## config.mk

```make
export PLATFORM = ihp-sg13g2
export DESIGN_NAME = fmap_serializer
export DESIGN_NICKNAME = d
export VERILOG_FILES = /design/src/rtl/fmap_serializer.sv
export SDC_FILE = /design/constraint.sdc
export NUM_CORES = 2
export LEC_CHECK = 0
export BUFFER_PORTS_ARGS = -buffer_cell sg13g2_buf_4
export CORE_MARGIN = 20
export CORE_UTILIZATION = 51
export DETAILED_ROUTE_END_ITERATION = 16
export GPL_ROUTABILITY_DRIVEN = 1
export PLACE_DENSITY = 0.83
export SLEW_MARGIN = 20
export SYNTH_ARGS = -nofsm -noshare
export SYNTH_HDL_FRONTEND = slang
export SYNTH_SLANG_ARGS = --single-unit
```

## constraint.sdc

```tcl
create_clock -name clk -period 1.8 [get_ports clk]
set_clock_uncertainty 0.05 [all_clocks]
set_input_delay 0.18 -clock clk [delete_from_list [all_inputs] [get_ports clk]]
set_output_delay 0.18 -clock clk [all_outputs]
set_load 0.1 [all_outputs]
```

## src/rtl/fmap_serializer.sv

```systemverilog
// fmap_serializer: snapshots one pooled feature-map frame (CHANNELS x DIM x DIM,
// 1-bit pixels) and streams it out one channel per valid/ready beat.
// Optional feature macro: FMAP_SER_PARITY_EN adds the m_parity output.
module fmap_serializer #(
   parameter  int unsigned CHANNELS = 60,
   parameter  int unsigned DIM      = 4,
   parameter  int unsigned CNT_W    = 16,
   localparam int unsigned BEAT_W   = DIM * DIM,
   localparam int unsigned CH_W     = (CHANNELS > 1) ? $clog2(CHANNELS) : 1
) (
   input  logic                                   clk,
   input  logic                                   rst_n,
   input  logic [0:CHANNELS-1][0:DIM-1][0:DIM-1]  fmaps_in,
   input  logic                                   in_valid,
   output logic                                   in_ready,
   output logic [BEAT_W-1:0]                      m_data,
   output logic [CH_W-1:0]                        m_chan,
   output logic                                   m_valid,
   output logic                                   m_last,
   input  logic                                   m_ready,
   output logic                                   busy,
`ifdef FMAP_SER_PARITY_EN
   output logic                                   m_parity,
`endif
   output logic [CNT_W-1:0]                       frame_cnt
);

   typedef enum logic {IDLE = 1'b0, SEND = 1'b1} state_t;

   state_t                                state;
   logic [0:CHANNELS-1][0:DIM-1][0:DIM-1] snap;
   logic [CH_W-1:0]                       nxt_chan;

   // Flatten one channel so that pixel [r][c] lands on bit r*DIM+c.
   function automatic logic [BEAT_W-1:0] pack_chan(input logic [0:DIM-1][0:DIM-1] ch);
      logic [BEAT_W-1:0] p;
      p = '0;
      for (int unsigned r = 0; r < DIM; r++) begin
         for (int unsigned c = 0; c < DIM; c++) begin
            p[r*DIM+c] = ch[r][c];
         end
      end
      return p;
   endfunction

   // The frame is only accepted while idle; upstream sees this without a register stage.
   assign in_ready = (state == IDLE);
   assign nxt_chan = m_chan + CH_W'(1);

`ifdef FMAP_SER_PARITY_EN
   // Parity qualifies the current beat only; forced low whenever no beat is presented.
   assign m_parity = m_valid ? (^m_data) : 1'b0;
`endif

   // Frame sequencer: accept/snapshot in IDLE, walk channels in SEND, hold on backpressure.
   always_ff @(posedge clk) begin
      if (!rst_n) begin
         state     <= IDLE;
         snap      <= '0;
         m_chan    <= '0;
         m_data    <= '0;
         m_valid   <= 1'b0;
         m_last    <= 1'b0;
         busy      <= 1'b0;
         frame_cnt <= '0;
      end else begin
         case (state)
            IDLE: begin
               if (in_valid) begin
                  snap    <= fmaps_in;
                  m_chan  <= '0;
                  m_data  <= pack_chan(fmaps_in[0]);
                  m_valid <= 1'b1;
                  m_last  <= (CHANNELS == 1);
                  busy    <= 1'b1;
                  state   <= SEND;
               end
            end
            SEND: begin
               if (m_ready) begin
                  if (m_last) begin
                     state     <= IDLE;
                     m_chan    <= '0;
                     m_data    <= '0;
                     m_valid   <= 1'b0;
                     m_last    <= 1'b0;
                     busy      <= 1'b0;
                     frame_cnt <= frame_cnt + CNT_W'(1);
                  end else begin
                     m_chan <= nxt_chan;
                     m_data <= pack_chan(snap[nxt_chan]);
                     m_last <= (nxt_chan == CH_W'(CHANNELS - 1));
                  end
               end
            end
            default: state <= IDLE;
         endcase
      end
   end

endmodule

```

## ihp-sg13g2_excerpts/config.mk

```make
# Some lines of ihp-sg13g2/config.mk
# The design's config.mk overrides what is set with ?=.
export DONT_USE_CELLS += \
sg13g2_lgcp_1 \
sg13g2_sighold \
sg13g2_slgcp_1 \
sg13g2_dfrbp_2
export IO_PLACER_V ?= Metal2
export IO_PLACER_H ?= Metal3
export MIN_ROUTING_LAYER    ?= Metal2
export MAX_ROUTING_LAYER    ?= Metal5
```

## ihp-sg13g2_excerpts/tech.lef

```lef
# Some lines of ihp-sg13g2/lef/sg13g2_tech.lef
LAYER Metal1
  TYPE ROUTING ;
  DIRECTION HORIZONTAL ;
  PITCH 0.42 ;
  WIDTH 0.16 ;
END Metal1
LAYER Metal2
  TYPE ROUTING ;
  DIRECTION VERTICAL ;
  PITCH 0.48 ;
  WIDTH 0.20 ;
END Metal2
LAYER Metal3
  TYPE ROUTING ;
  DIRECTION HORIZONTAL ;
  PITCH 0.42 ;
  WIDTH 0.20 ;
END Metal3
LAYER Metal4
  TYPE ROUTING ;
  DIRECTION VERTICAL ;
  PITCH 0.48 ;
  WIDTH 0.20 ;
END Metal4
LAYER Metal5
  TYPE ROUTING ;
  DIRECTION HORIZONTAL ;
  PITCH 0.42 ;
  WIDTH 0.20 ;
END Metal5
# Some lines of ihp-sg13g2/lef/sg13g2_stdcell.lef
SITE CoreSite
  CLASS CORE ;
  SIZE 0.48 BY 3.78 ;
END CoreSite
```

## ihp-sg13g2_excerpts/setRC.tcl

```tcl
# Some lines of ihp-sg13g2/setRC.tcl
# Resistance in kohm and capacitance in pF, per um of wire. Final timing uses extracted values instead.
set_layer_rc -layer Metal2 -resistance 2.53519E-03 -capacitance 1.69121E-04
set_layer_rc -layer Metal3 -resistance 1.54329E-03 -capacitance 1.82832E-04
set_layer_rc -layer Metal4 -resistance 6.31424E-04 -capacitance 1.66454E-04
set_layer_rc -layer Metal5 -resistance 6.84051E-04 -capacitance 8.57431E-05
set_wire_rc -signal -resistance 2.07259E-03 -capacitance 1.73072E-04
set_wire_rc -clock -resistance 2.48603E-03 -capacitance 1.44812E-04
```

## ihp-sg13g2_excerpts/cells.lib

```liberty
/* An excerpt, not the whole library; the values are those that the flow read. Cells: for some kinds
   of gate, the type with the most instances after synthesis. It also covers part of the worst setup
   path after layout. Some of that path's arcs have their delay table, in full. Where several tables
   fit an arc's edges, the slowest sets its delay; tables that set no delay on this path are left
   out. Further tables are examples, with their first few index points only. Other cells, attributes
   and tables are omitted. */
/* ihp-sg13g2/lib/sg13g2_stdcell_typ_1p20V_25C.lib */
library (sg13g2_stdcell_typ_1p20V_25C) {
  delay_model : table_lookup;
  capacitive_load_unit (1,pf);
  leakage_power_unit : "1pW";
  time_unit : "1ns";
  voltage_unit : "1V";
  nom_temperature : 25;
  nom_voltage : 1.2;
  operating_conditions (sg13g2_stdcell_typ_1p20V_25C) {
    process : 1;
    temperature : 25;
    voltage : 1.2;
  }
  lu_table_template (TIMING_DELAY_7x7ds1) {
    variable_1 : input_net_transition;
    variable_2 : total_output_net_capacitance;
  }
  power_lut_template (passive_POWER_7x1ds1) {
    variable_1 : input_transition_time;
  }
  cell (sg13g2_and2_1) {
    area : 9.072;
    cell_leakage_power : 137.61;
    pin (X) {
      direction : "output";
      function : "(A*B)";
    }
    pin (A) {
      direction : "input";
      capacitance : 0.00254256;
      rise_capacitance : 0.00254437;
      fall_capacitance : 0.00254074;
    }
    pin (B) {
      direction : "input";
      capacitance : 0.00253612;
      rise_capacitance : 0.0025895;
      fall_capacitance : 0.00248274;
    }
  }
  cell (sg13g2_buf_2) {
    area : 9.072;
    cell_leakage_power : 181.545;
    pin (X) {
      direction : "output";
      function : "A";
    }
    pin (A) {
      direction : "input";
      capacitance : 0.00261926;
      rise_capacitance : 0.002663;
      fall_capacitance : 0.00257552;
    }
  }
  cell (sg13g2_dfrbpq_1) {
    area : 48.9888;
    cell_leakage_power : 510.516;
    pin (Q) {
      direction : "output";
      function : "IQ";
    }
    pin (CLK) {
      direction : "input";
      capacitance : 0.00276968;
      rise_capacitance : 0.00296935;
      fall_capacitance : 0.00253673;
      internal_power () {
        rise_power (passive_POWER_7x1ds1) {
          index_1 ("0.0186, 0.0966");
          values ( \
            "0.0110468, 0.0106605" \
          );
        }
      }
    }
    pin (D) {
      direction : "input";
      capacitance : 0.00141962;
      rise_capacitance : 0.00140953;
      fall_capacitance : 0.00142972;
    }
    pin (RESET_B) {
      direction : "input";
      capacitance : 0.00508666;
      rise_capacitance : 0.00509659;
      fall_capacitance : 0.00507838;
    }
    ff (IQ,IQN) {
      clear : "RESET_B'";
      clocked_on : "CLK";
      next_state : "D";
    }
  }
  cell (sg13g2_dfrbpq_2) {
    area : 50.8032;
    pin (Q) {
      direction : "output";
      function : "IQ";
      timing () {
        related_pin : "CLK";
        timing_sense : non_unate;
        timing_type : rising_edge;
        cell_rise (TIMING_DELAY_7x7ds1) {
          index_1 ("0.0186, 0.0966, 0.174, 0.3294, 0.6408, 1.263, 2.5074");
          index_2 ("0.001, 0.0468, 0.078, 0.1296, 0.216, 0.36, 0.6");
          values ( \
            "0.167479, 0.239245, 0.282804, 0.354412, 0.474129, 0.673521, 1.006", \
            "0.205028, 0.276785, 0.320311, 0.392013, 0.511729, 0.711206, 1.04357", \
            "0.230715, 0.302456, 0.345941, 0.417511, 0.537241, 0.736556, 1.0695", \
            "0.269105, 0.340814, 0.384362, 0.455974, 0.575667, 0.774967, 1.10725", \
            "0.3243, 0.396061, 0.439583, 0.511148, 0.630938, 0.830225, 1.16242", \
            "0.400433, 0.47233, 0.515871, 0.587529, 0.707205, 0.906748, 1.23883", \
            "0.502744, 0.575123, 0.618683, 0.690349, 0.810033, 1.00941, 1.34157" \
          );
        }
      }
    }
    pin (CLK) {
      direction : "input";
      capacitance : 0.00277906;
      rise_capacitance : 0.00297907;
      fall_capacitance : 0.00254571;
    }
    pin (D) {
      direction : "input";
      capacitance : 0.00142328;
      rise_capacitance : 0.00141333;
      fall_capacitance : 0.00143324;
    }
    pin (RESET_B) {
      direction : "input";
      capacitance : 0.00513072;
      rise_capacitance : 0.00514108;
      fall_capacitance : 0.00512209;
    }
    ff (IQ,IQN) {
      clear : "RESET_B'";
      clocked_on : "CLK";
      next_state : "D";
    }
  }
  cell (sg13g2_mux2_1) {
    area : 18.144;
    cell_leakage_power : 246.339;
    pin (X) {
      direction : "output";
      function : "(!S*A0)+(S*A1)";
    }
    pin (A0) {
      direction : "input";
      capacitance : 0.00278055;
      rise_capacitance : 0.00282301;
      fall_capacitance : 0.00273808;
    }
    pin (A1) {
      direction : "input";
      capacitance : 0.00288461;
      rise_capacitance : 0.0029269;
      fall_capacitance : 0.00284232;
    }
    pin (S) {
      direction : "input";
      capacitance : 0.00505031;
      rise_capacitance : 0.00509659;
      fall_capacitance : 0.00500403;
    }
  }
  cell (sg13g2_mux4_1) {
    area : 38.1024;
    pin (X) {
      direction : "output";
      function : "(A0*(!S0*!S1))+(A1*(S0*!S1))+(A2*(!S0*S1))+(A3*(S0*S1))";
      timing () {
        related_pin : "S0";
        timing_sense : negative_unate;
        timing_type : combinational;
        when : "(A2 * !A3 * S1)";
        cell_fall (TIMING_DELAY_7x7ds1) {
          index_1 ("0.0186, 0.0966, 0.174, 0.3294, 0.6408, 1.263, 2.5074");
          index_2 ("0.001, 0.0234, 0.039, 0.0648, 0.108, 0.18, 0.3");
          values ( \
            "0.194835, 0.275779, 0.316005, 0.376246, 0.473544, 0.633285, 0.898353", \
            "0.234428, 0.315231, 0.355565, 0.416041, 0.513167, 0.672991, 0.938279", \
            "0.259685, 0.3404, 0.380296, 0.440952, 0.538142, 0.697789, 0.963171", \
            "0.296848, 0.377372, 0.417106, 0.477745, 0.574825, 0.734406, 0.999884", \
            "0.352369, 0.433161, 0.472763, 0.533236, 0.630368, 0.789764, 1.05485", \
            "0.432988, 0.514317, 0.554269, 0.61458, 0.711835, 0.871289, 1.13639", \
            "0.545097, 0.628162, 0.66899, 0.729649, 0.827378, 0.987331, 1.25271" \
          );
        }
      }
    }
    pin (A0) {
      direction : "input";
      capacitance : 0.0027824;
      rise_capacitance : 0.00282588;
      fall_capacitance : 0.00273892;
    }
    pin (A1) {
      direction : "input";
      capacitance : 0.00275974;
      rise_capacitance : 0.00280055;
      fall_capacitance : 0.00271894;
    }
    pin (A2) {
      direction : "input";
      capacitance : 0.00278105;
      rise_capacitance : 0.0028228;
      fall_capacitance : 0.0027393;
    }
    pin (A3) {
      direction : "input";
      capacitance : 0.00284281;
      rise_capacitance : 0.00288339;
      fall_capacitance : 0.00280222;
    }
    pin (S0) {
      direction : "input";
      capacitance : 0.00824878;
      rise_capacitance : 0.00983066;
      fall_capacitance : 0.0066669;
    }
    pin (S1) {
      direction : "input";
      capacitance : 0.00501805;
      rise_capacitance : 0.0050733;
      fall_capacitance : 0.0049628;
    }
  }
}
```

# Yosys cells after proc, flatten, opt, wreduce, memory -nomap -nowiden
# Index checks and enable logic that the tools add are counted.
[totals]
register_bits = 1001
latchBits = 0
ramBits = 0
mem_bits_ro = 0
in_bits = 964
out_inout_bits = 42
n_memories = 0
[classes]
add_sub_neg = 2
multipliers = 0
n_div = 0
n_lt_le_gt_ge = 1
eq_ne = 4
shift = 0
muxes = 23
bitwise_logic = 2
reduce_logical = 4
[ops]
columns = ["op", "count"]
rows = [
  ["16-bit binary-select mux with 6-bit select", 1],
  ["16-bit two-way mux", 5],
  ["16-bit case mux with 2 select lines", 1],
  ["6-bit two-way mux", 3],
  ["16-bit by 1-bit adder with 16-bit output (second input constant)", 1],
  ["6-bit case mux with 2 select lines", 1],
  ["1-bit two-way mux", 9],
  ["7-bit >= comparator (second input constant)", 1],
  ["6-bit NOT with 7-bit output", 1],
  ["6-bit by 1-bit adder with 6-bit output (second input constant)", 1],
  ["6-bit equality test (second input constant)", 1],
  ["2-bit inequality test (second input constant)", 3],
  ["1-bit case mux with 2 select lines", 3],
  ["3-bit AND reduction", 2],
  ["2-bit AND reduction", 2],
  ["1-bit NOT", 1],
]

# Logic depth before layout (Yosys ltp)
[depth]
depth_word = 8
ltp_mapped = 11
ltp_nobuf = 7

# Least setup slack after synthesis
# Ideal clock, no wire load.
[synth_path]
path_type = "register to register"
startpoint = "register m_chan[0]"
endpoint = "register m_data[6]"
setup_time_ns = 0.124
arrival_ns = 1.652
path_slack_ns = -0.026
stages_incl_launch_ff = 9
n_path_buf = 3
period_less_slack_ns = 1.826
cell_sequence = "dfrbpq_1 > buf_8 > buf_8 > buf_2 > mux4_1 > mux4_1 > mux2_1 > o21ai_1 > o21ai_1"
[synth_via]
elab_chain_len = 8
[synth_rtl]
columns = ["item", "line_no", "text"]
rows = [
  ["from (decl)", "17", "output logic [CH_W-1:0] m_chan,"],
  ["from (signal assigned)", "90", "m_chan <= nxt_chan;"],
  ["6-bit by 1-bit adder with 6-bit output", "48", "assign nxt_chan = m_chan + CH_W'(1);"],
  ["6-bit NOT with 7-bit output (implied by the code)", "91", "m_data <= pack_chan(snap[nxt_chan]);"],
  ["16-bit binary-select mux with 6-bit select", "91", ""],
  ["16-bit two-way mux (implied by the code) (2 in series)", "91", ""],
  ["16-bit two-way mux", "81", "if (m_last) begin"],
  ["16-bit two-way mux", "80", "if (m_ready) begin"],
  ["16-bit case mux with 2 select lines", "67", "case (state)"],
  ["to (signal assigned)", "72", "m_data <= pack_chan(fmaps_in[0]);"],
  ["to (signal assigned)", "91", ""],
  ["to (decl)", "16", "output logic [BEAT_W-1:0] m_data,"],
]
# Every way passes these cells. The select of a mux whose other input is x is not followed.
# A chain may end at the register's enable or synchronous reset.

# Worst setup path in the final report
[layout_path]
startpoint = "register m_chan[0]"
endpoint = "register m_data[12]"
# The elaborated chain is that of the path after synthesis.

# Cells and area after synthesis, for the excerpt's cell types
[synth_cells_by_type]
columns = ["cell", "count", "area_um2"]
rows = [
  ["mux2_1", 1026, 18615.7],
  ["dfrbpq_1", 1001, 49037.8],
  ["and2_1", 1000, 9072.0],
  ["mux4_1", 205, 7811.0],
  ["buf_2", 167, 1515.0],
  ["other types (28)", 744, 7607.4],
  ["total", 4143, 93659.0],
]

# Cell delays on the worst setup path of the routed design
# Extracted parasitics: loads include the wires, and delays are computed at the effective capacitance, not at the whole load.
[layout_launch]
path_type = "register to register"
launch_clock_arrival_ns = 0.4061
[layout_path_arcs]
columns = ["cell", "arc", "edge_in_out", "wire_delay_in_ns", "input_slew_ns", "output_load_pF", "arc_delay_ns", "out_arrival_ns"]
rows = [
  ["dfrbpq_2", "CLK -> Q", "rise -> rise", 0.0000, 0.0266, 0.0476, 0.2435, 0.6496],
  ["buf_2", "A -> X", "rise -> rise", 0.0011, 0.1037, 0.0131, 0.1145, 0.7652],
  ["buf_8", "A -> X", "rise -> rise", 0.0002, 0.0401, 0.0669, 0.0909, 0.8564],
  ["buf_16", "A -> X", "rise -> rise", 0.0024, 0.0459, 0.0768, 0.0835, 0.9422],
  ["buf_16", "A -> X", "rise -> rise", 0.0023, 0.0330, 0.1031, 0.0825, 1.0270],
  ["mux4_1", "S0 -> X", "rise -> fall", 0.0019, 0.0387, 0.0116, 0.2431, 1.2720],
  ["mux2_2", "A1 -> X", "fall -> fall", 0.0002, 0.0636, 0.0337, 0.1989, 1.4710],
  ["a221oi_1", "A1 -> Y", "fall -> rise", 0.0011, 0.0855, 0.0325, 0.4133, 1.8855],
  ["buf_2", "A -> X", "rise -> rise", 0.0015, 0.4552, 0.0065, 0.1819, 2.0689],
  ["nor4_1", "A -> Y", "rise -> fall", 0.0001, 0.0432, 0.0041, 0.0485, 2.1174],
  ["a21o_1", "A1 -> X", "fall -> fall", 0.0000, 0.0733, 0.0027, 0.1177, 2.2352],
]
[layout_capture]
arrival_ns = 2.2352
required_ns = 2.0405
path_slack_ns = -0.1948

==> flow_summary.toml <==
[grt]
grt_start_max_net_pins = 17
grt_pass1_wl_mm = 483
grt_use_total_pct = 20.3
grt_pass1_vias = 48700
antenna_found_initial = 9
grt-ovfl-total = 0

[clock_tree]
htree_levels = 5
tritoncts = "built"
clk_pin_slew_ns = 0.03
numCtsBuffers = 175
clock-sinks = 1001
clockBufferDepth = 4
cts_root_buf = "buf_16"
worstSkewPairLatency_ns = 0.42

[power_and_ir_drop]
p_int_mw = 50.8
irDropWorstVdd_mv = 12.9
p_sw_mw = 11.7
clkPwrFrac_pct = 35.6
switching_share_pct = 18.7
p_per_area_nw_per_um2 = 439
p_leak_nw = 4040
p_seq_share_pct = 51.7
power_frac_comb_pct = 12.7

[synthesis]
netlist.area_leader.share_pct = 52.4
syn_area_um2 = 93700
synth_area_leaders = "dfrbpq_1 52%, mux2_1 20%, and2_1 9.7%"
yosysMostFrequentCell = "mux2_1"
yosysWarnings = 1
synth_area_per_cell_um2 = 22.6
syn_inst = 4143
synth_common_cells = "1026 x mux2_1, 1001 x dfrbpq_1, 1000 x and2_1"
ys_seq_elements = 1001
synth.distinct_cells = 33
synth_seq_area_share_pct = 52.4
synth_ff_type = "dfrbpq_1"
yosysTopAreaCell = "dfrbpq_1"

[sta]
finalCriticalPeriod_ns = 1.99
hold_viol = 0
finalSetupViolCount = 6
slew_headroom_pct = 81.8
worst_pin_slew_ns = 0.455
post-route-period-util_pct = 111
max_freq_mhz = 501
drv_fanout = 1
layout_setup_ws_ns = -0.195
rsz0062_at_grt = "yes"
maxSlewViolCount = 0

[floorplanning]
core_um2 = 181000
start_util_pct = 51.7
nWellTaps = 0
io_pins = 1006
die_w_um = 469
rows = 112
die_h_um = 469
dieArea_um2 = 220000

[placement]
dp_hpwl_mm = 227
pre_cts_ws_ns = -0.156
gp_congestion = 0.645
dp_cells = 6444
portBuffers = 1005

[detailed_routing]
routed-via-count = 50000
post-route-drc-count = 0
drt-initial-drc-count = 5603
routed_wl_mm = 358
avgViaCountPerCell = 6.57
antenna_left = 0
drtPass1Iterations = 6
routedWlPerCell_um = 47.0

[critical_path]
worstSetupPathType = "reg -> reg"
rr_worst_depth = 10
cp-start-kind = "register"
worstSetupEndpointType = "register"
r2r-end = "m_data[12]"
ff2ff_setup_slack_ns = -0.19
critPathMaxFanout = 8
reg2reg_from = "m_chan[0]"
worstPathArrival_ns = 2.24
slowest_stage = "a221oi_1"
path_cells = "buf_2 > buf_8 > buf_16 > buf_16 > mux4_1 > mux2_2 > a221oi_1 > buf_2 > nor4_1 > a21o_1"
max_stage_delay_ns = 0.41
crit_required_ns = 2.04

[final_layout]
nets = 8561
fin_cells = 7603
syn_to_final_growth_pct = 52.1
drive_above_1_share_pct = 19.2

[hold_path]
min_path_cells = 2
hold_path.class = "reg -> reg"
worstHoldStart = "snap[945]"
whs_endpoint = "snap[945]"

[outcome]
status = "finished with violations"
violations = "fanout limit, setup timing"

[flow_run]
drv_cap = 0
[metrics by stage]
stage / hold slack (ns) / utilization [%] / setup TNS [ns] / cell area (µm²) / power, mW
after floorplan: 0.234 / - / 0 / 101000 / 35.8
after global placement: 0.248 / 65.2 / -0.238 / 118000 / 38.2
after detailed placement: 0.259 / 65.2 / -0.381 / 118000 / 38.3
after CTS: 0.218 / 78.4 / -0.0425 / 142000 / 61.0
after global routing: 0.273 / 78.6 / -0.797 / 142000 / 63.5
final: 0.264 / 78.6 / -0.257 / 142000 / 62.5
[power groups by stage]
stage | clock network [mW] | registers (mW) | logic (mW)
6_report | 22.3 | 32.3 | 7.91
5_1_grt | 22.9 | 32.4 | 8.22
4_1_cts | 21.5 | 32.2 | 7.35
3_5_place_dp | 0 | 32.5 | 5.87
3_3_place_gp | 0 | 32.4 | 5.79
2_1_floorplan | 0 | 32.3 | 3.51
[worst max-delay path by stage]
stage	start	to	slack (ns)	cells after the start
after floorplan	m_chan[2]	m_data[11]	0.009	10
after global placement	m_chan[0]	m_data[12]	-0.13	9
after detailed placement	m_chan[0]	m_data[12]	-0.16	9
after CTS	m_chan[0]	m_data[7]	-0.02	10
after global routing	m_chan[0]	m_data[12]	-0.22	10
final	m_chan[0]	m_data[12]	-0.19	10
[state kept, by name, summed over array words and instances, names as in the netlist]
register,cells
state,1
m_data,16
m_chan,6
frame_cnt,16
m_last,1
snap,960
busy,1
[per-layer routing]
layer   global-route usage, %  up-vias  routed length [µm]
Metal2                   51.5    24400              174000
Metal4                   6.24       71               51100
Metal5                  0.159        -                1040
Metal3                   26.5     3929              131000
Metal1                      -    21600                   -
[worst max-delay path, delay by kind of cell (launching register included)]
family,cells,cell delay (ns)
AOI/OAI and AO/OA,2,0.53
buffers and inverters,5,0.54
DFF,1,0.24
muxes,2,0.44
and+or+nand+nor,1,0.05
[cell families (layout without fill, tap and decap cells)]
group	count (synthesis)	in the layout	synth area share [%]
buffers and inverters	380	2836	4.12
AND/OR/NAND/NOR	1228	1228	11.8
other	1	1005	0.00775
XOR/XNOR	24	24	0.372
flip-flops	1001	1001	52.4
AO/OA/AOI/OAI	278	278	3.08
multiplexers	1231	1231	28.2
[layout make-up]
type	instances	area [µm²]
Fill cell	5833	38800
Clock buffer	178	8070
Timing Repair Buffer	2646	37200
Inverter	11	63.5
Antenna cell	4	21.8
Clock inverter	1	5.44
Sequential cell	1001	49000
Multi-Input combinational cell	2761	40800
Tie cell	1001	7260
[layout by cell type, fill, tap and decap left out, drive strengths merged, types with 13 or more instances in the layout]
master / Yosys / routed
o21ai: 89 / 89
nand2b: 13 / 13
nand3: 28 / 28
nand4: 14 / 14
a22oi: 58 / 58
buf: 369 / 1861
mux4: 205 / 205
a21oi: 78 / 78
nand2: 51 / 51
tiehi: 1 / 1001
mux2: 1026 / 1026
xnor2: 20 / 20
and2: 1000 / 1000
nor2: 41 / 41
nor2b: 39 / 39
nor3: 20 / 20
a221oi: 37 / 37
dfrbpq: 1001 / 1001
dlygate4sd3: 0 / 963
a21o: 16 / 16
[repair_timing]
| action | 4_1_cts | 5_1_grt |
|---|---|---|
| endpoints found under the setup margin | 11 | 17 |
| gates resized for setup | 24 | 39 |
| setup buffers | 7 | 8 |
| hold buffers | 963 | 0 |
| pin swaps | 5 | 12 |
| hold endpoints to repair | 971 | 0 |
Power figures use the tool's default switching activity.
